The PDK used here is ASAP7 with modified .lib files: the timing, capacitance and power values were changed, while the .lef, .gds and wire RC files are unchanged. All results below are for the modified .lib, and differ from what the original PDK gives.

==> src/rtl/keypad_scan4.sv <==
// 4x4 active-low matrix keypad scanner with press/release debounce, hex encoding
// and a sticky key register acknowledged by the CPU through KeyCtrl.
module keypad_scan4 #(
    parameter int SCAN_DIV     = 2000,
    parameter int DEBOUNCE_CNT = 20000
) (
    input  logic       clk,
    input  logic       rst,
    input  logic [3:0] col,
    input  logic       KeyCtrl,
    output logic [3:0] row,
    output logic [3:0] key_code,
    output logic       key_valid,
    output logic       key_held,
    output logic       overrun
);

    localparam int DW = (SCAN_DIV > 2) ? $clog2(SCAN_DIV) : 1;
    localparam int CW = $clog2(DEBOUNCE_CNT + 1);
    localparam logic [DW-1:0] DWELL_LAST = DW'(SCAN_DIV - 1);
    localparam logic [CW-1:0] DEB_LAST   = CW'(DEBOUNCE_CNT - 1);

    typedef enum logic [1:0] {
        SCAN     = 2'd0,
        DEBOUNCE = 2'd1,
        PRESSED  = 2'd2
    } state_t;

    state_t        state_r, state_s;
    logic [3:0]    col_meta_r, col_sync_r;
    logic [1:0]    idx_r, idx_s;
    logic [DW-1:0] dwell_r, dwell_s;
    logic [CW-1:0] cnt_r, cnt_s;
    logic [1:0]    cap_col_r, cap_col_s;
    logic [3:0]    key_code_s;
    logic          key_valid_s, key_held_s, overrun_s;
    logic          accept_s;

    function automatic logic [3:0] key_map(input logic [1:0] r, input logic [1:0] c);
        logic [3:0] code;
        case ({r, c})
            4'h0: code = 4'h1;
            4'h1: code = 4'h2;
            4'h2: code = 4'h3;
            4'h3: code = 4'hA;
            4'h4: code = 4'h4;
            4'h5: code = 4'h5;
            4'h6: code = 4'h6;
            4'h7: code = 4'hB;
            4'h8: code = 4'h7;
            4'h9: code = 4'h8;
            4'hA: code = 4'h9;
            4'hB: code = 4'hC;
            4'hC: code = 4'hE;
            4'hD: code = 4'h0;
            4'hE: code = 4'hF;
            4'hF: code = 4'hD;
            default: code = 4'h0;
        endcase
        return code;
    endfunction

    function automatic logic [1:0] lowest_low(input logic [3:0] c);
        logic [1:0] pos;
        if (!c[0])      pos = 2'd0;
        else if (!c[1]) pos = 2'd1;
        else if (!c[2]) pos = 2'd2;
        else            pos = 2'd3;
        return pos;
    endfunction

    // Two-flop column synchronizer; resets to the idle (released) level.
    always_ff @(posedge clk or posedge rst) begin
        if (rst) begin
            col_meta_r <= 4'hF;
            col_sync_r <= 4'hF;
        end else begin
            col_meta_r <= col;
            col_sync_r <= col_meta_r;
        end
    end

    // Next-state and output logic; idx stays frozen outside SCAN, so it doubles as the captured row.
    always_comb begin
        state_s     = state_r;
        idx_s       = idx_r;
        dwell_s     = dwell_r;
        cnt_s       = cnt_r;
        cap_col_s   = cap_col_r;
        key_code_s  = key_code;
        key_held_s  = key_held;
        accept_s    = 1'b0;
        case (state_r)
            SCAN: begin
                if (dwell_r == DWELL_LAST) begin
                    dwell_s = {DW{1'b0}};
                    if (col_sync_r == 4'hF) begin
                        idx_s = idx_r + 2'd1;
                    end else begin
                        cap_col_s = lowest_low(col_sync_r);
                        cnt_s     = {CW{1'b0}};
                        state_s   = DEBOUNCE;
                    end
                end else begin
                    dwell_s = dwell_r + {{(DW-1){1'b0}}, 1'b1};
                end
            end
            DEBOUNCE: begin
                if (!col_sync_r[cap_col_r]) begin
                    if (cnt_r == DEB_LAST) begin
                        cnt_s      = {CW{1'b0}};
                        state_s    = PRESSED;
                        accept_s   = 1'b1;
                        key_code_s = key_map(idx_r, cap_col_r);
                        key_held_s = 1'b1;
                    end else begin
                        cnt_s = cnt_r + {{(CW-1){1'b0}}, 1'b1};
                    end
                end else begin
                    cnt_s   = {CW{1'b0}};
                    dwell_s = {DW{1'b0}};
                    idx_s   = idx_r + 2'd1;
                    state_s = SCAN;
                end
            end
            PRESSED: begin
                if (col_sync_r[cap_col_r]) begin
                    if (cnt_r == DEB_LAST) begin
                        cnt_s      = {CW{1'b0}};
                        dwell_s    = {DW{1'b0}};
                        idx_s      = idx_r + 2'd1;
                        key_held_s = 1'b0;
                        state_s    = SCAN;
                    end else begin
                        cnt_s = cnt_r + {{(CW-1){1'b0}}, 1'b1};
                    end
                end else begin
                    cnt_s = {CW{1'b0}};
                end
            end
            default: begin
                state_s = SCAN;
                cnt_s   = {CW{1'b0}};
                dwell_s = {DW{1'b0}};
            end
        endcase

        // A press accepted on the acknowledge edge wins over the acknowledge.
        if (accept_s) begin
            key_valid_s = 1'b1;
            overrun_s   = KeyCtrl ? 1'b0 : (overrun | key_valid);
        end else if (KeyCtrl) begin
            key_valid_s = 1'b0;
            overrun_s   = 1'b0;
        end else begin
            key_valid_s = key_valid;
            overrun_s   = overrun;
        end
    end

    // State, counters and registered outputs.
    always_ff @(posedge clk or posedge rst) begin
        if (rst) begin
            state_r   <= SCAN;
            idx_r     <= 2'd0;
            dwell_r   <= {DW{1'b0}};
            cnt_r     <= {CW{1'b0}};
            cap_col_r <= 2'd0;
            row       <= 4'b1110;
            key_code  <= 4'h0;
            key_valid <= 1'b0;
            key_held  <= 1'b0;
            overrun   <= 1'b0;
        end else begin
            state_r   <= state_s;
            idx_r     <= idx_s;
            dwell_r   <= dwell_s;
            cnt_r     <= cnt_s;
            cap_col_r <= cap_col_s;
            row       <= ~(4'b0001 << idx_s);
            key_code  <= key_code_s;
            key_valid <= key_valid_s;
            key_held  <= key_held_s;
            overrun   <= overrun_s;
        end
    end

endmodule

==> config.mk <==
export PLATFORM = asap7
export DESIGN_NAME = keypad_scan4
export DESIGN_NICKNAME = d
export VERILOG_FILES = /design/src/rtl/keypad_scan4.sv
export SDC_FILE = /design/constraint.sdc
export NUM_CORES = 1
export LEC_CHECK = 0
export BC_NLDM_LIB_FILES = /design/modified/asap7sc7p5t_AO_RVT_FF_nldm_211120.lib /design/modified/asap7sc7p5t_INVBUF_RVT_FF_nldm_220122.lib /design/modified/asap7sc7p5t_OA_RVT_FF_nldm_211120.lib /design/modified/asap7sc7p5t_SIMPLE_RVT_FF_nldm_211120.lib /design/modified/asap7sc7p5t_SEQ_RVT_FF_nldm_220123.lib
export BUFFER_PORTS_ARGS = -buffer_cell BUFx2_ASAP7_75t_R
export CORE_AREA = 3 3 13 13.2
export CORNER = BC
export DETAILED_ROUTE_END_ITERATION = 16
export DIE_AREA = 0 0 16 16.2
export SYNTH_ARGS = -nofsm -noshare
export SYNTH_HDL_FRONTEND = slang
export SYNTH_SLANG_ARGS = --single-unit
==> constraint.sdc <==
# times in ps, capacitances in fF
create_clock -name clk -period 230 [get_ports clk]
set_clock_uncertainty 20 [all_clocks]
set_input_delay 46 -clock clk [delete_from_list [all_inputs] [get_ports clk]]
set_output_delay 46 -clock clk [all_outputs]
set_load 0.5 [all_outputs]
==> asap7_excerpts/config.mk <==
# From asap7/config.mk (excerpt)
# The design's config.mk overrides what is set with ?=.
export DONT_USE_CELLS          = *x1p*_ASAP7* *xp*_ASAP7*
export DONT_USE_CELLS          += SDF* ICG*
export PLACE_DENSITY ?= 0.60
export MIN_ROUTING_LAYER       ?= M2
export MIN_CLK_ROUTING_LAYER   ?= M4
export MAX_ROUTING_LAYER       ?= M7
==> asap7_excerpts/tech.lef <==
# From asap7/lef/asap7_tech_1x_201209.lef (excerpt)
LAYER M1
  TYPE ROUTING ;
  DIRECTION VERTICAL ;
  PITCH 0.036 ;
  WIDTH 0.018 ;
END M1
LAYER M2
  TYPE ROUTING ;
  DIRECTION HORIZONTAL ;
  WIDTH 0.018 ;
  PITCH 0.045 0.036 ;
END M2
LAYER M3
  TYPE ROUTING ;
  DIRECTION VERTICAL ;
  PITCH 0.036 ;
  WIDTH 0.018 ;
END M3
LAYER M4
  TYPE ROUTING ;
  DIRECTION HORIZONTAL ;
  PITCH 0.048 ;
  WIDTH 0.024 ;
END M4
LAYER M5
  TYPE ROUTING ;
  DIRECTION VERTICAL ;
  PITCH 0.048 ;
  WIDTH 0.024 ;
END M5
LAYER M6
  TYPE ROUTING ;
  DIRECTION HORIZONTAL ;
  PITCH 0.064 ;
  WIDTH 0.032 ;
END M6
LAYER M7
  TYPE ROUTING ;
  DIRECTION VERTICAL ;
  PITCH 0.064 ;
  WIDTH 0.032 ;
  TYPE ROUTING ;
  DIRECTION VERTICAL ;
END M7
# From asap7/lef/asap7sc7p5t_28_R_1x_220121a.lef (excerpt)
SITE asap7sc7p5t
  CLASS CORE ;
  SIZE 0.054 BY 0.270 ;
END asap7sc7p5t
==> asap7_excerpts/setRC.tcl <==
# From asap7/setRC.tcl (excerpt)
# kohm/um and fF/um, for estimates until the routed wires are extracted.
set_layer_rc -layer M2 -resistance 4.62311E-02 -capacitance 1.84542E-01
set_layer_rc -layer M3 -resistance 3.63251E-02 -capacitance 1.53955E-01
set_layer_rc -layer M4 -resistance 2.03083E-02 -capacitance 1.89434E-01
set_layer_rc -layer M5 -resistance 1.93005E-02 -capacitance 1.71593E-01
set_layer_rc -layer M6 -resistance 1.18619E-02 -capacitance 1.76146E-01
set_layer_rc -layer M7 -resistance 1.25311E-02 -capacitance 1.47030E-01
set_wire_rc -signal -resistance 3.23151E-02 -capacitance 1.73323E-01
set_wire_rc -clock -resistance 5.13971E-02 -capacitance 1.44549E-01
==> asap7_excerpts/modified/cells.lib <==
/* Modified .lib (not the original ASAP7 values) */
/* An excerpt, not the whole library; the values are the modified ones that the flow read. Cells:
   for some kinds of gate, the type with the most instances after synthesis of run 1. It also covers
   part of the worst setup path after layout of run 1. Some of that path's arcs have their delay
   table, with only the index points near the path's slews and loads. Where several tables fit an
   arc's edges, the slowest sets its delay; tables that set no delay on this path are left out.
   Further tables are examples, with their first few index points only. Units and nominal
   conditions, the same in each file, are given once. Other cells, attributes and tables are
   omitted. */
/* /design/modified/asap7sc7p5t_AO_RVT_FF_nldm_211120.lib (modified) */
library (asap7sc7p5t_AO_RVT_FF_nldm_211120) {
  delay_model : table_lookup;
  capacitive_load_unit (1,ff);
  leakage_power_unit : "1pW";
  time_unit : "1ps";
  voltage_unit : "1V";
  input_threshold_pct_fall : 50;
  input_threshold_pct_rise : 50;
  nom_voltage : 0.77;
  output_threshold_pct_fall : 50;
  output_threshold_pct_rise : 50;
  slew_lower_threshold_pct_fall : 10;
  slew_lower_threshold_pct_rise : 10;
  slew_upper_threshold_pct_fall : 90;
  slew_upper_threshold_pct_rise : 90;
  lu_table_template (delay_template_7x7_x1) {
    variable_1 : input_net_transition;
    variable_2 : total_output_net_capacitance;
  }
  power_lut_template (power_template_7x7_x1) {
    variable_1 : input_transition_time;
    variable_2 : total_output_net_capacitance;
  }
  cell (AO21x1_ASAP7_75t_R) {
    area : 0.08748;
    leakage_power () {
      value : 70.533;
    }
    pin (Y) {
      direction : output;
      function : "(A1 * A2) + (B)";
      internal_power () {
        related_pin : "B";
        when : "(!A1 * !A2)";
        rise_power (power_template_7x7_x1) {
          index_1 ("5, 10, 20");
          index_2 ("0.72, 1.44, 2.88");
          values ( \
            "0.0697553, 0.0730369, 0.0758828", \
            "0.0664059, 0.0691062, 0.0720518", \
            "0.0644448, 0.0668926, 0.0700034" \
          );
        }
      }
    }
    pin (A1) {
      direction : input;
      capacitance : 0.533207;
      rise_capacitance : 0.533207;
      fall_capacitance : 0.525973;
    }
    pin (A2) {
      direction : input;
      capacitance : 0.545389;
      rise_capacitance : 0.545389;
      fall_capacitance : 0.545241;
    }
    pin (B) {
      direction : input;
      capacitance : 0.545638;
      rise_capacitance : 0.539063;
      fall_capacitance : 0.545638;
    }
  }
  cell (AO32x1_ASAP7_75t_R) {
    area : 0.11664;
    pin (Y) {
      direction : output;
      function : "(A1 * A2 * A3) + (B1 * B2)";
      timing () {
        related_pin : "B1";
        timing_sense : positive_unate;
        timing_type : combinational;
        when : "(A1 * A2 * !A3 * B2)";
        cell_fall (delay_template_7x7_x1) {
          index_1 ("5, 10, 20");
          index_2 ("0.72, 1.44");
          values ( \
            "18.7966, 21.0378", \
            "19.9969, 22.2623", \
            "22.8425, 25.1051" \
          );
        }
      }
    }
    pin (A1) {
      direction : input;
      capacitance : 0.478102;
      rise_capacitance : 0.473888;
      fall_capacitance : 0.478102;
    }
    pin (A2) {
      direction : input;
      capacitance : 0.403974;
      rise_capacitance : 0.403974;
      fall_capacitance : 0.401094;
    }
    pin (A3) {
      direction : input;
      capacitance : 0.445005;
      rise_capacitance : 0.445005;
      fall_capacitance : 0.441896;
    }
    pin (B1) {
      direction : input;
      capacitance : 0.417882;
      rise_capacitance : 0.417237;
      fall_capacitance : 0.417882;
    }
    pin (B2) {
      direction : input;
      capacitance : 0.381057;
      rise_capacitance : 0.381057;
      fall_capacitance : 0.376641;
    }
  }
}
/* /design/modified/asap7sc7p5t_INVBUF_RVT_FF_nldm_220122.lib (modified) */
library (asap7sc7p5t_INVBUF_RVT_FF_nldm_211120) {
  lu_table_template (delay_template_7x7_x1) {
    variable_1 : input_net_transition;
    variable_2 : total_output_net_capacitance;
  }
  cell (BUFx2_ASAP7_75t_R) {
    area : 0.0729;
    leakage_power () {
      value : 68.7131;
    }
    pin (Y) {
      direction : output;
      function : "A";
      timing () {
        related_pin : "A";
        timing_sense : positive_unate;
        timing_type : combinational;
        cell_rise (delay_template_7x7_x1) {
          index_1 ("5, 10");
          index_2 ("1.44, 2.88");
          values ( \
            "11.293, 13.3283", \
            "12.65, 14.6801" \
          );
        }
      }
    }
    pin (A) {
      direction : input;
      capacitance : 0.559731;
      rise_capacitance : 0.559731;
      fall_capacitance : 0.559405;
    }
  }
  cell (INVx1_ASAP7_75t_R) {
    area : 0.04374;
    leakage_power () {
      value : 24.4622;
    }
    pin (Y) {
      direction : output;
      function : "!A";
      timing () {
        related_pin : "A";
        timing_sense : negative_unate;
        timing_type : combinational;
        cell_rise (delay_template_7x7_x1) {
          index_1 ("5, 10");
          index_2 ("0.72, 1.44, 2.88");
          values ( \
            "4.42733, 6.11076, 9.4072", \
            "5.68724, 7.54427, 10.8259" \
          );
        }
      }
    }
    pin (A) {
      direction : input;
      capacitance : 0.519624;
      rise_capacitance : 0.519595;
      fall_capacitance : 0.519624;
    }
  }
}
/* /design/modified/asap7sc7p5t_OA_RVT_FF_nldm_211120.lib (modified) */
library (asap7sc7p5t_OA_RVT_FF_nldm_211120) {
  lu_table_template (delay_template_7x7_x1) {
    variable_1 : input_net_transition;
    variable_2 : total_output_net_capacitance;
  }
  power_lut_template (power_template_7x7_x1) {
    variable_1 : input_transition_time;
    variable_2 : total_output_net_capacitance;
  }
  cell (OA22x2_ASAP7_75t_R) {
    area : 0.1458;
    pin (Y) {
      direction : output;
      function : "(A1 * B1) + (A1 * B2) + (A2 * B1) + (A2 * B2)";
      timing () {
        related_pin : "A2";
        timing_sense : positive_unate;
        timing_type : combinational;
        when : "(!A1 * B1 * !B2)";
        cell_fall (delay_template_7x7_x1) {
          index_1 ("10, 20");
          index_2 ("1.44, 2.88");
          values ( \
            "18.0723, 20.5433", \
            "20.8598, 23.3232" \
          );
        }
      }
    }
    pin (A1) {
      direction : input;
      capacitance : 0.531408;
      rise_capacitance : 0.524757;
      fall_capacitance : 0.531408;
    }
    pin (A2) {
      direction : input;
      capacitance : 0.565144;
      rise_capacitance : 0.564881;
      fall_capacitance : 0.565144;
    }
    pin (B1) {
      direction : input;
      capacitance : 0.489987;
      rise_capacitance : 0.489987;
      fall_capacitance : 0.489686;
    }
    pin (B2) {
      direction : input;
      capacitance : 0.537839;
      rise_capacitance : 0.537839;
      fall_capacitance : 0.53211;
    }
  }
  cell (OAI21x1_ASAP7_75t_R) {
    area : 0.11664;
    leakage_power () {
      value : 85.1644;
    }
    pin (Y) {
      direction : output;
      function : "(!A1 * !A2) + (!B)";
      internal_power () {
        related_pin : "B";
        when : "(!A1 * A2)";
        rise_power (power_template_7x7_x1) {
          index_1 ("5, 10");
          index_2 ("0.72, 1.44, 2.88");
          values ( \
            "0.246582, 0.25135, 0.257981", \
            "0.24087, 0.243747, 0.249826" \
          );
        }
      }
    }
    pin (A1) {
      direction : input;
      capacitance : 1.07811;
      rise_capacitance : 1.07811;
      fall_capacitance : 1.06568;
    }
    pin (A2) {
      direction : input;
      capacitance : 0.93866;
      rise_capacitance : 0.937521;
      fall_capacitance : 0.93866;
    }
    pin (B) {
      direction : input;
      capacitance : 1.19963;
      rise_capacitance : 1.19909;
      fall_capacitance : 1.19963;
    }
  }
}
/* /design/modified/asap7sc7p5t_SIMPLE_RVT_FF_nldm_211120.lib (modified) */
library (asap7sc7p5t_SIMPLE_RVT_FF_nldm_250407) {
  lu_table_template (delay_template_7x7) {
    variable_1 : input_net_transition;
    variable_2 : total_output_net_capacitance;
  }
  cell (AND3x1_ASAP7_75t_R) {
    area : 0.08748;
    cell_leakage_power : 41.9135;
    leakage_power () {
      value : 41.9135;
    }
    pin (Y) {
      direction : output;
      function : "(A * B * C)";
      timing () {
        related_pin : "A";
        timing_sense : positive_unate;
        timing_type : combinational;
        cell_rise (delay_template_7x7) {
          index_1 ("5, 10, 20");
          index_2 ("0.72, 1.44");
          values ( \
            "10.9034, 12.6755", \
            "11.7726, 13.5349", \
            "13.4957, 15.2672" \
          );
        }
      }
    }
    pin (A) {
      direction : input;
      capacitance : 0.685988;
      rise_capacitance : 0.685043;
      fall_capacitance : 0.685988;
    }
    pin (B) {
      direction : input;
      capacitance : 0.643069;
      rise_capacitance : 0.643069;
      fall_capacitance : 0.63134;
    }
    pin (C) {
      direction : input;
      capacitance : 0.677688;
      rise_capacitance : 0.677688;
      fall_capacitance : 0.665152;
    }
  }
  cell (NAND2x1_ASAP7_75t_R) {
    area : 0.08748;
    cell_leakage_power : 54.7671;
    leakage_power () {
      value : 54.7671;
    }
    pin (Y) {
      direction : output;
      function : "(!A) + (!B)";
      timing () {
        related_pin : "A";
        timing_sense : negative_unate;
        timing_type : combinational;
        cell_rise (delay_template_7x7) {
          index_1 ("5, 10");
          index_2 ("0.72, 1.44");
          values ( \
            "6.2815, 7.90333", \
            "7.60912, 9.24064" \
          );
        }
      }
    }
    pin (A) {
      direction : input;
      capacitance : 0.884764;
      rise_capacitance : 0.884764;
      fall_capacitance : 0.857154;
    }
    pin (B) {
      direction : input;
      capacitance : 0.886051;
      rise_capacitance : 0.884731;
      fall_capacitance : 0.886051;
    }
  }
  cell (NOR2x1_ASAP7_75t_R) {
    area : 0.08748;
    cell_leakage_power : 30.7348;
    leakage_power () {
      value : 30.7348;
    }
    pin (Y) {
      direction : output;
      function : "(!A * !B)";
      timing () {
        related_pin : "A";
        timing_sense : negative_unate;
        timing_type : combinational;
        cell_rise (delay_template_7x7) {
          index_1 ("5, 10, 20");
          index_2 ("0.72, 1.44");
          values ( \
            "4.53052, 5.7919", \
            "5.3443, 6.64594", \
            "6.39271, 7.94462" \
          );
        }
      }
    }
    pin (A) {
      direction : input;
      capacitance : 0.871552;
      rise_capacitance : 0.8422;
      fall_capacitance : 0.871552;
    }
    pin (B) {
      direction : input;
      capacitance : 0.883352;
      rise_capacitance : 0.883352;
      fall_capacitance : 0.881784;
    }
  }
  cell (OR3x1_ASAP7_75t_R) {
    area : 0.08748;
    cell_leakage_power : 45.8682;
    leakage_power () {
      value : 45.8682;
    }
    pin (Y) {
      direction : output;
      function : "(A) + (B) + (C)";
    }
    pin (A) {
      direction : input;
      capacitance : 0.575252;
      rise_capacitance : 0.575252;
      fall_capacitance : 0.574171;
    }
    pin (B) {
      direction : input;
      capacitance : 0.539605;
      rise_capacitance : 0.529285;
      fall_capacitance : 0.539605;
    }
    pin (C) {
      direction : input;
      capacitance : 0.568716;
      rise_capacitance : 0.557183;
      fall_capacitance : 0.568716;
    }
  }
  cell (OR3x2_ASAP7_75t_R) {
    area : 0.10206;
    pin (Y) {
      direction : output;
      function : "(A) + (B) + (C)";
      timing () {
        related_pin : "B";
        timing_sense : positive_unate;
        timing_type : combinational;
        cell_fall (delay_template_7x7) {
          index_1 ("40, 80");
          index_2 ("2.88, 5.76");
          values ( \
            "21.9813, 25.0408", \
            "26.1928, 29.3419" \
          );
        }
      }
    }
    pin (A) {
      direction : input;
      capacitance : 0.576022;
      rise_capacitance : 0.576022;
      fall_capacitance : 0.575112;
    }
    pin (B) {
      direction : input;
      capacitance : 0.539558;
      rise_capacitance : 0.529137;
      fall_capacitance : 0.539558;
    }
    pin (C) {
      direction : input;
      capacitance : 0.566199;
      rise_capacitance : 0.554724;
      fall_capacitance : 0.566199;
    }
  }
  cell (OR5x1_ASAP7_75t_R) {
    area : 0.11664;
    pin (Y) {
      direction : output;
      function : "(A) + (B) + (C) + (D) + (E)";
      timing () {
        related_pin : "C";
        timing_sense : positive_unate;
        timing_type : combinational;
        cell_fall (delay_template_7x7) {
          index_1 ("10, 20");
          index_2 ("1.44, 2.88, 5.76");
          values ( \
            "21.6689, 24.966, 30.403", \
            "22.8157, 26.1113, 31.5491" \
          );
        }
      }
    }
    pin (A) {
      direction : input;
      capacitance : 0.499259;
      rise_capacitance : 0.499259;
      fall_capacitance : 0.497584;
    }
    pin (B) {
      direction : input;
      capacitance : 0.459781;
      rise_capacitance : 0.449754;
      fall_capacitance : 0.459781;
    }
    pin (C) {
      direction : input;
      capacitance : 0.458017;
      rise_capacitance : 0.447504;
      fall_capacitance : 0.458017;
    }
    pin (D) {
      direction : input;
      capacitance : 0.458374;
      rise_capacitance : 0.447044;
      fall_capacitance : 0.458374;
    }
    pin (E) {
      direction : input;
      capacitance : 0.494251;
      rise_capacitance : 0.4822;
      fall_capacitance : 0.494251;
    }
  }
  cell (TIEHIx1_ASAP7_75t_R) {
    area : 0.04374;
    cell_leakage_power : 0.821604;
    leakage_power () {
      value : 0.821604;
    }
    pin (H) {
      direction : output;
      function : "1";
    }
  }
  cell (XNOR2x1_ASAP7_75t_R) {
    area : 0.17496;
    cell_leakage_power : 156.314;
    leakage_power () {
      value : 156.314;
    }
    pin (Y) {
      direction : output;
      function : "(A * B) + (!A * !B)";
      timing () {
        related_pin : "A";
        timing_sense : non_unate;
        timing_type : combinational;
        cell_rise (delay_template_7x7) {
          index_1 ("5, 10, 20");
          index_2 ("0.72, 1.44, 2.88");
          values ( \
            "6.44966, 8.17302, 11.4847", \
            "7.81395, 9.50484, 12.8138", \
            "9.96811, 12.0643, 15.6001" \
          );
        }
      }
    }
    pin (A) {
      direction : input;
      capacitance : 1.42904;
      rise_capacitance : 1.39109;
      fall_capacitance : 1.42904;
    }
    pin (B) {
      direction : input;
      capacitance : 1.44435;
      rise_capacitance : 1.43221;
      fall_capacitance : 1.44435;
    }
  }
}
/* /design/modified/asap7sc7p5t_SEQ_RVT_FF_nldm_220123.lib (modified) */
library (asap7sc7p5t_SEQ_RVT_FF_nldm_220123) {
  lu_table_template (delay_template_7x7) {
    variable_1 : input_net_transition;
    variable_2 : total_output_net_capacitance;
  }
  power_lut_template (passive_power_template_7x1) {
    variable_1 : input_transition_time;
  }
  cell (DFFASRHQNx1_ASAP7_75t_R) {
    area : 0.37908;
    leakage_power () {
      value : 177.324;
    }
    pin (QN) {
      direction : output;
      function : "IQN";
      timing () {
        related_pin : "CLK";
        timing_sense : non_unate;
        timing_type : rising_edge;
        cell_fall (delay_template_7x7) {
          index_1 ("10, 20, 40");
          index_2 ("2.88, 5.76");
          values ( \
            "28.4938, 34.1757", \
            "30.1485, 35.8307", \
            "32.5897, 38.2765" \
          );
        }
      }
    }
    pin (CLK) {
      direction : input;
      capacitance : 0.432711;
      rise_capacitance : 0.432711;
      fall_capacitance : 0.432544;
      internal_power () {
        when : "(!D * !RESETN * !SETN * !QN)";
        rise_power (passive_power_template_7x1) {
          index_1 ("5, 10");
          values ( \
            "0.351225, 0.346143" \
          );
        }
      }
    }
    pin (D) {
      direction : input;
      capacitance : 0.536149;
      rise_capacitance : 0.536149;
      fall_capacitance : 0.533639;
    }
    pin (RESETN) {
      direction : input;
      capacitance : 0.690502;
      rise_capacitance : 0.690502;
      fall_capacitance : 0.688261;
    }
    pin (SETN) {
      direction : input;
      capacitance : 1.00144;
      rise_capacitance : 0.999415;
      fall_capacitance : 1.00144;
    }
    ff (IQN,IQNN) {
      clear : "!SETN";
      clocked_on : "CLK";
      next_state : "!D";
      preset : "!RESETN";
    }
  }
}
Results with the modified .lib:
The excerpt's cells in the synthesized netlist of run 1.
Instances and area: DFFASRHQNx1 (count 51, total area 19.333 sq um); INVx1 (count 31, total area 1.356 sq um); AO21x1 (count 19, total area 1.662 sq um); NAND2x1 (count 19, total area 1.662 sq um); OAI21x1 (count 17, total area 1.983 sq um); AND3x1 (count 14, total area 1.225 sq um); OR3x1 (count 11, total area 0.962 sq um); OR5x1 (count 8, total area 0.933 sq um); BUFx2 (count 8, total area 0.583 sq um); NOR2x1 (count 6, total area 0.525 sq um); XNOR2x1 (count 3, total area 0.525 sq um); AO32x1 (count 2, total area 0.233 sq um); OA22x2 (count 1, total area 0.146 sq um); OR3x2 (count 1, total area 0.102 sq um); TIEHIx1 (count 1, total area 0.044 sq um); types not in the excerpt (17) (count 67, total area 7.669 sq um); all cells (count 259, total area 38.943 sq um).

Cell delays on the worst setup path of the routed design of run 1. With extracted wires. A load is pins plus wire; the timer also models wire resistance, so a delay can differ from the table's value at that load.

Kind: flip-flop to flip-flop. Launch clock arrival: 34.7 ps.

Arcs: DFFASRHQNx1 (arc CLK -> QN, edges rise -> fall, input wire delay 0.0 ps, input transition 25.6 ps, load 5.23 fF, arc delay 35.4 ps, arrival at the output 70.1 ps); OR4x1 (arc A -> Y, edges fall -> fall, input wire delay 0.2 ps, input transition 23.5 ps, load 2.83 fF, arc delay 21.4 ps, arrival at the output 91.8 ps); OR5x1 (arc C -> Y, edges fall -> fall, input wire delay 0.3 ps, input transition 13.6 ps, load 1.82 fF, arc delay 22.9 ps, arrival at the output 114.9 ps); AO32x1 (arc B1 -> Y, edges fall -> fall, input wire delay 0.2 ps, input transition 11.4 ps, load 0.64 fF, arc delay 20.1 ps, arrival at the output 135.3 ps); AO21x1 (arc B -> Y, edges fall -> fall, input wire delay 0.0 ps, input transition 7.5 ps, load 8.93 fF, arc delay 32.6 ps, arrival at the output 167.9 ps); OR3x2 (arc B -> Y, edges fall -> fall, input wire delay 0.7 ps, input transition 45.2 ps, load 5.20 fF, arc delay 24.7 ps, arrival at the output 193.3 ps); OA22x2 (arc A2 -> Y, edges fall -> fall, input wire delay 0.3 ps, input transition 13.7 ps, load 0.63 fF, arc delay 17.7 ps, arrival at the output 211.4 ps).

Arrival time: 211.4 ps. Required time: 242.9 ps. Path slack: 31.5 ps.

Results with the modified .lib:
==> metrics, run 1 <==
internal power=263 uW; first-pass GRT wire length=1070 um; Starting Density=0.403; cell with the most instances after synthesis=DFFASRHQNx1; P_leak=17.9 nW; initial drt markers=just over 40; Post-CTS Setup Bufs=0; synth cell count leaders=DFFASRHQNx1, INVx1, AO21x1, NAND2x1, OAI21x1; Multi-input gate area=17.1 um^2; H-tree depth=2; crit end category=flip-flop; clock network power share=0.356; Fillers=534; Seq cells post-synth=51; DRC viols=0; Post-DP Area=43.7 um^2; die width=16 um; crit path from=dwell_r[0]$_DFFE_PP0P_; largest cells by area after synthesis=DFFASRHQNx1, OAI21x1, AO21x1; WL/cell=1.59 um; final core occ=0.469; layout cell share with drive strength beyond 1=0.246; Post-Route WL=651 um; n_diodes=0; maximum vdd ir drop=2.87 mV; Setup WS post-layout=31.5 ps; cell count after synthesis=about 260; RR Startpoint=dwell_r[0]$_DFFE_PP0P_; critical path type=flip-flop to flip-flop; min-delay src=key_valid$_DFFE_PP0P_; largest net degree at the start of global routing=52; port bufs=17; power share of the sequential group=0.585; Hold WC Path Type=flip-flop to flip-flop; CTS tree=built; Synth area leader=DFFASRHQNx1; Yosys cell types=32; IO Pins=18; sequential share of the synthesized area=0.496; clk sinks=51; RSZ-0062 raised after global routing=no; total CTS buffers=5; Max clock buf depth=2; GP Congestion=0.522; Async SR Flop Fraction=1.00; Crit path required time=about 240 ps; worst reg2reg setup slack=around 32 ps; Tot GR Track Use=0.0302; Via Count=2555; final period utilization=0.863; Sequential cell area=around 19 um^2; startpoint types=flip-flop; worst-path fanout max=10; Slew HR=0.813; pre-CTS WS=approximately 36 ps; reg2reg path depth=6; P_sw=~110 uW; full die area=~260 um^2; total negative slack=0 ps; Rows=36; Synth warnings=1; Die Ht=between 15 and 20 um; predominant post-synthesis flop cell=DFFASRHQNx1; switch share=0.298; Hold EP=key_valid$_DFFE_PP0P_; PD cells=8260 nW/um^2; signal arrival time at the worst endpoint=211 ps; core area=96.6 um^2; max cap viols=0; minimum clock period=around 200 ps; Max Clock Freq=5.04 GHz; Avg Synthesized Cell Area=0.150 um^2; DP HPWL=about 480 um; TritonRoute pass-1 iters=2; top-area cell type share of the netlist area=0.496; final setup vio count=0; Syn-to-layout area delta=16.3%; max-slew violation count=0; vias in the first global route=2209; Critical R2R Capture=row[0]$_DFF_PP0_; Vias/cell=6.25; final hold vios=0; Post-Syn Area=38.9 um^2; worst skew pair latency=36 ps; fin nets=343; Root Buffer=BUFx2; Logic pwr share=0.059; Total Power=374 uW; ANT nets after route=0; post-route cell area=45.3 um^2; hold path depth=1; grt ovf=0; worst slew pin tran=60.0 ps; clk slew on worst S/H paths=26 ps; outcome=completed
-- state kept, by name (all words and copies together) (netlist names) --
| register | cells |
|---|---|
| state_r | 2 |
| dwell_r | 11 |
| cap_col_r | 2 |
| col_sync_r | 4 |
| row | 4 |
| cnt_r | 15 |
| key_held | 1 |
| overrun | 1 |
| key_valid | 1 |
| idx_r | 2 |
| col_meta_r | 4 |
| key_code | 4 |
-- power by group through the flow --
stage / logic (mW) / registers (mW) / clock network (mW)
after floorplan: 0.0144 / 0.226 / 0
after global placement: 0.0185 / 0.226 / 0
after detailed placement: 0.0186 / 0.226 / 0
after CTS: 0.0210 / 0.219 / 0.138
after global routing: 0.0243 / 0.219 / 0.146
final: 0.0221 / 0.219 / 0.133
-- per-stage QoR --
step           hold slack [ps]  cells
2_1_floorplan            -1.84    309
3_3_place_gp             -1.75    388
3_5_place_dp             -1.47    388
4_1_cts                  0.116    405
5_1_grt                   4.76    409
6_report                  5.14    409
-- layout make-up --
class	count	area share
sequential	51	0.427
multi-input combinational	163	0.378
tie	51	0.0493
timing repair buffer	32	0.0534
inverter	32	0.0312
tap	72	0.0464
clock buffer	6	0.0132
clock inverter	2	0.00193
-- cells by family after synthesis --
kind of cell / count (synthesis) / share of synthesized area
AOI/OAI and AO/OA: 67 / 0.193
xor gates and xnor gates: 6 / 0.0258
buffers and inverters: 44 / 0.0633
DFF: 51 / 0.496
other: 1 / 0.00112
and+or+nand+nor: 90 / 0.220
-- worst max-delay path: stages (launching register included) --
cell and delay [ps]:
DFFASRHQNx1 35, OR4x1 21, OR5x1 23, AO32x1 20
AO21x1 33, OR3x2 25, OA22x2 18
-- layout by cell type, fill, tap and decap left out, types with 5 or more instances in the layout --
master and n:
OR4x1 9, TIEHIx1 51, OR5x1 8, OA211x2 5, AOI21x1 5, DFFASRHQNx1 51
OAI21x1 17, AO21x1 19, NOR2x1 6, OA21x2 13, AND3x1 14, AND2x2 12
BUFx2 35, OR2x2 5, NAND2x1 19, OR3x1 11, INVx1 33
-- routing by layer --
layer	vias up	global-route usage	wire, um
M2	1465	0.0728	275
M5	0	0.00731	11
M6	0	0	0
M4	15	0.0142	61
M1	984	-	-
M3	91	0.0534	303
M7	-	0	0
-- worst max path at each step --
stage / end / slack, ps / depth (start not counted)
detailed placement: row[0]$_DFF_PP0_ / 36 / 6
global route: cnt_r[10]$_DFFE_PP0P_ / 27 / 7
global placement: row[0]$_DFF_PP0_ / 38 / 6
floorplan: cnt_r[11]$_DFFE_PP0P_ / 47 / 7
finish: row[0]$_DFF_PP0_ / 32 / 6
CTS: row[0]$_DFF_PP0_ / 32 / 6
-- timing repair --
action,in CTS,in global routing
hold buffers,9,4
endpoints found under the hold margin,10,4
gates resized for setup,0,0
Note: power is estimated with default switching activity, not from simulation.
==> inputs of run 2 (changes only) <==
CORE_AREA = 3 3 12.9 13.1   (was 3 3 13 13.2)
DIE_AREA = 0 0 15.9 16.1   (was 0 0 16 16.2)
Results with the modified .lib:
==> metrics, run 2 (synthesis gave the netlist of run 1 again) <==
outcome=completed; Max clock buf depth=2 (unchanged); crit end category=flip-flop; worst-path fanout max=10 (unchanged); TritonRoute pass-1 iters=2 (unchanged); RSZ-0062 raised after global routing=no; critical path type=flip-flop to flip-flop; Syn-to-layout area delta=16.5%; total negative slack=0 ps (unchanged); Vias/cell=6.14 (-1.8%); Rows=36 (unchanged); max FFs per register=15 (unchanged); Die Ht=16.1 um (-0.62%); critical path buffer and inverter count=1 (+1); Via Count=2516 (-1.5%); CP most frequent cell=AO211x2; worst skew pair latency=36 ps (about the same); die width=15.9 um (-0.62%); ANT nets after route=0 (unchanged); Slew HR=0.729 (-0.0836); DP HPWL=481 um (+0.73%); GP Congestion=0.504 (-3.3%); Cell Chain, Critical Path=INVx2 -> AO211x2 -> AO211x2 -> AO21x1 -> OR3x2 -> OA22x2; final period utilization=0.863 (about the same); CTS tree=built; Post-Route WL=641 um (-1.5%); WL/cell=1.56 um (-1.8%); final hold vios=0 (unchanged); CP delay by family, top=compound AO/OA/AOI/OAI gates; Most flops, register=cnt_r; top flop regs=cnt_r: 15 flops, dwell_r: 11 flops; max-slew violation count=0 (unchanged); pre-CTS WS=34.6 ps (-1.15 ps); final setup vio count=0 (unchanged); core area=95.5 um^2 (-1.1%); Setup WS post-layout=31.4 ps (-0.0831 ps); worst slew pin tran=86.7 ps (+26.8 ps); total CTS buffers=5 (unchanged); maximum vdd ir drop=2.73 mV (-5.0%); Root Buffer=BUFx2; Fillers=532 (-0.37%); Worst path depth=6 (unchanged); Sequential cell area=19.3 um^2 (unchanged); initial drt markers=63 (+54%); layout cell share with drive strength beyond 1=0.251 (+0.00519); clk slew on worst S/H paths=27 ps (about the same); Multi-input gate area=17.1 um^2 (unchanged); full die area=256 um^2 (-1.2%); n_diodes=0 (unchanged); hold path depth=1 (unchanged); H-tree depth=2 (unchanged); Critical Path Max Stage Delay=39 ps (+3 ps); max cap viols=0 (unchanged); PD cells=8320 nW/um^2 (+0.67%); Tot GR Track Use=0.0306 (+0.000373); most frequent cells in the layout=DFFASRHQNx1, TIEHIx1, BUFx2; first-pass GRT wire length=1060 um (-0.66%); vias in the first global route=2250 (+1.9%); Starting Density=0.408 (+0.00443); startpoint types=flip-flop; Max Clock Freq=5.04 GHz (about the same); fin nets=344 (+0.29%); DRC viols=0 (unchanged); CP max-delay cell=DFFASRHQNx1; P_leak=17.9 nW (+0.27%); clk sinks=51 (unchanged); signal arrival time at the worst endpoint=205 ps (-7 ps); grt ovf=0 (unchanged); port bufs=17 (unchanged); Hold WC Path Type=flip-flop to flip-flop; IO Pins=18 (unchanged); Crit path required time=236 ps (-7 ps); reg2reg path depth=6 (unchanged); minimum clock period=199 ps (+0.0831 ps); largest net degree at the start of global routing=38 (-27%)
[run 2: cell count changes in the layout (fill, tap and decap cells not counted), sizes merged]
cell,previous run,this run
BUF,38,40
INV,34,33
[run 2: where the power goes]
| part | internal [mW] | switching, mW |
|---|---|---|
| registers | 0.217 | 0.00184 |
| clock network | 0.0459 | 0.0905 |
| logic | 0.00541 | 0.0166 |
[run 2: repair_timing]
action                                 CTS  global route
endpoints found under the hold margin   10             4
hold buffers                             9             4
resized for setup                        0             0
setup buffers                            0             0
[run 2: worst register-to-register path, stage by stage (launching register included)]
cell and delay (ps):
DFFASRHQNx1 39, INVx2 14, AO211x2 28, AO211x2 23
AO21x1 32, OR3x2 18, OA22x2 16
[run 2: cell type report]
type                            instances  area share
Clock inverter                          1    0.000964
Tie cell                               51      0.0491
Multi-Input combinational cell        163       0.377
Clock buffer                            7      0.0157
Tap cell                               72      0.0463
Timing Repair Buffer                   33      0.0540
Sequential cell                        51       0.426
Inverter                               32      0.0312
[run 2: per-layer routing]
| metal | up-vias | GRT usage | wire, um |
|---|---|---|---|
| M2 | 1433 | 0.0724 | 263 |
| M6 | 0 | 0 | 0 |
| M1 | 986 | - | - |
| M5 | 0 | 0.00691 | 11 |
| M4 | 11 | 0.0144 | 60 |
| M3 | 86 | 0.0559 | 305 |
| M7 | - | 0 | 0 |
[run 2: worst paths after layout]
kind | start | end | slack (ps)
max in group asynchronous | rst | row[2]$_DFF_PP1_ | 136
min in group asynchronous | rst | col_meta_r[0]$_DFF_PP1_ | 10
min | overrun$_DFFE_PP0P_ | overrun$_DFFE_PP0P_ | 5
max | cap_col_r[1]$_DFFE_PP0P_ | row[0]$_DFF_PP0_ | 31
max reg2reg | cap_col_r[1]$_DFFE_PP0P_ | row[0]$_DFF_PP0_ | 31
min reg2reg | overrun$_DFFE_PP0P_ | overrun$_DFFE_PP0P_ | 5
[run 2: stage by stage]
step / area, um^2 / std cells / hold slack [ps] / utilization / power, mW
floorplan: 41.1 / 309 / -1.84 / - / 0.240
global placement: 43.7 / 389 / -1.65 / 0.457 / 0.245
detailed placement: 43.7 / 389 / -1.54 / 0.457 / 0.245
CTS: 45.1 / 406 / 0.0414 / 0.472 / 0.382
global route: 45.4 / 410 / 5.28 / 0.475 / 0.394
finish: 45.4 / 410 / 4.88 / 0.475 / 0.377
==> inputs of run 3 (changes only) <==
RECOVER_POWER = 25   (was not set)
SETUP_SLACK_MARGIN = 2.0   (was not set)
Results with the modified .lib:
==> metrics, run 3 (synthesis gave the netlist of run 1 again) <==
wire length on M2=267 um (+1.5%); worst slew pin tran=113 ps (+26.4 ps); RSZ-0062 raised after global routing=no; outcome=completed; ANT nets after route=0 (unchanged); Rows=36 (unchanged); first-pass GRT wire length=1060 um (unchanged); Post-Route WL=639 um (-0.31%); fin nets=344 (unchanged); layout cell share with drive strength beyond 1=0.251 (unchanged); clk sinks=51 (unchanged); minimum clock period=199 ps (+0.230 ps); critical path type=flip-flop to flip-flop; Vias/cell=6.11 (-0.44%); Hold WC Path Type=flip-flop to flip-flop; max FFs per register=15 (unchanged); H-tree depth=2 (unchanged); Die Ht=16.1 um (unchanged); die width=15.9 um (unchanged); final setup vio count=0 (unchanged); DR WL M4=55 um (-8.3%); signal arrival time at the worst endpoint=211 ps (+6 ps); crit end category=flip-flop; DR top layer=M5; Starting Density=0.408 (unchanged); Post-DP Area=43.7 um^2 (unchanged); DRC viols=0 (unchanged); TritonRoute pass-1 iters=3 (+1); final hold vios=0 (unchanged); grt ovf=0 (unchanged); WL/cell=1.56 um (-0.31%); port bufs=17 (unchanged); Post-CTS Setup Bufs=0 (unchanged); DR WL M3=304 um (-0.33%); P_leak=17.9 nW (-0.19%); Tot GR Track Use=0.0306 (unchanged); post-route cell area=45.4 um^2 (about the same); vias in the first global route=2250 (unchanged); Syn-to-layout area delta=16.5% (about the same); PD cells=8310 nW/um^2 (about the same); core area=95.5 um^2 (unchanged); max cap viols=0 (unchanged); Root Buffer=BUFx2; largest net degree at the start of global routing=38 (unchanged); GP Congestion=0.504 (unchanged); Max Clock Freq=5.03 GHz (-0.12%); max-slew violation count=0 (unchanged); Slew HR=0.646 (-0.0826); startpoint types=flip-flop; Setup WS post-layout=31.2 ps (-0.230 ps); DP HPWL=481 um (unchanged); Via Count=2505 (-0.44%); Crit path required time=242 ps (+6 ps); pre-CTS WS=34.6 ps (unchanged); initial drt markers=60 (-4.8%); total negative slack=0 ps (unchanged); worst-path fanout max=10 (unchanged); top flop regs=cnt_r: 15 flops, dwell_r: 11 flops; total CTS buffers=5 (unchanged); Fillers=532 (unchanged); Max clock buf depth=2 (unchanged); maximum vdd ir drop=2.73 mV (about the same); Total Power=377 uW (-0.12%); clk slew on worst S/H paths=25 ps (about the same); worst skew pair latency=35 ps (about the same); Hold WS=4.88 ps (+0.0000500 ps); n_diodes=0 (unchanged); IO Pins=18 (unchanged); CTS tree=built; full die area=256 um^2 (unchanged); final period utilization=0.864 (+0.000998); most frequent cells in the layout=DFFASRHQNx1, TIEHIx1, BUFx2; Most flops, register=cnt_r
-- run 3: routing by layer --
metal  vias to the layer above  GRT usage
M7                           -          0
M6                           0          0
M5                           0    0.00691
M4                          12     0.0144
M3                          75     0.0559
M2                        1432     0.0724
M1                         986          -
-- run 3: metrics by stage --
stage | cells | util
floorplan | 309 | -
global route | 410 | 0.475
global placement | 389 | 0.457
detailed placement | 389 | 0.457
CTS | 406 | 0.472
finish | 410 | 0.475
-- run 3: worst paths after layout --
path	from	to	slack, ps	cells past startpoint
setup / recovery	dwell_r[0]$_DFFE_PP0P_	row[0]$_DFF_PP0_	31	6
hold reg to reg	overrun$_DFFE_PP0P_	overrun$_DFFE_PP0P_	5	1
hold / removal	overrun$_DFFE_PP0P_	overrun$_DFFE_PP0P_	5	1
min in group asynchronous	rst	key_valid$_DFFE_PP0P_	14	3
setup reg to reg	dwell_r[0]$_DFFE_PP0P_	row[0]$_DFF_PP0_	31	6
max in group asynchronous	rst	row[2]$_DFF_PP1_	122	3
-- run 3: critical path: stages (launching register included) --
cell         delay [ps]
DFFASRHQNx1          35
OR4x1                22
OR5x1                23
AO32x1               20
AO21x1               32
OR3x2                25
OA22x2               18
-- run 3: repair_timing --
| action | CTS | global route |
|---|---|---|
| endpoints found under the setup margin | 0 | 0 |
| hold buffers | 9 | 4 |
| gates resized for setup | 0 | 0 |
| hold endpoints to repair | 10 | 4 |
-- run 3: area by class of cell --
type | instances | area [um^2] | area share
clock inverter | 1 | 0.0437 | 0.000964
tie | 51 | 2.23 | 0.0492
timing repair buffer | 33 | 2.42 | 0.0534
tap | 72 | 2.10 | 0.0463
clock buffer | 7 | 0.714 | 0.0158
inverter | 32 | 1.41 | 0.0312
sequential | 51 | 19.3 | 0.426
multi-input combinational | 163 | 17.1 | 0.377
-- run 3: where the power goes --
group / switching [mW] / leakage, nW / internal, mW
clock: 0.0903 / 0.425 / 0.0459
combinational: 0.0166 / 12.4 / 0.00522
sequential: 0.00182 / 5.04 / 0.217
total: 0.109 / 17.9 / 0.268
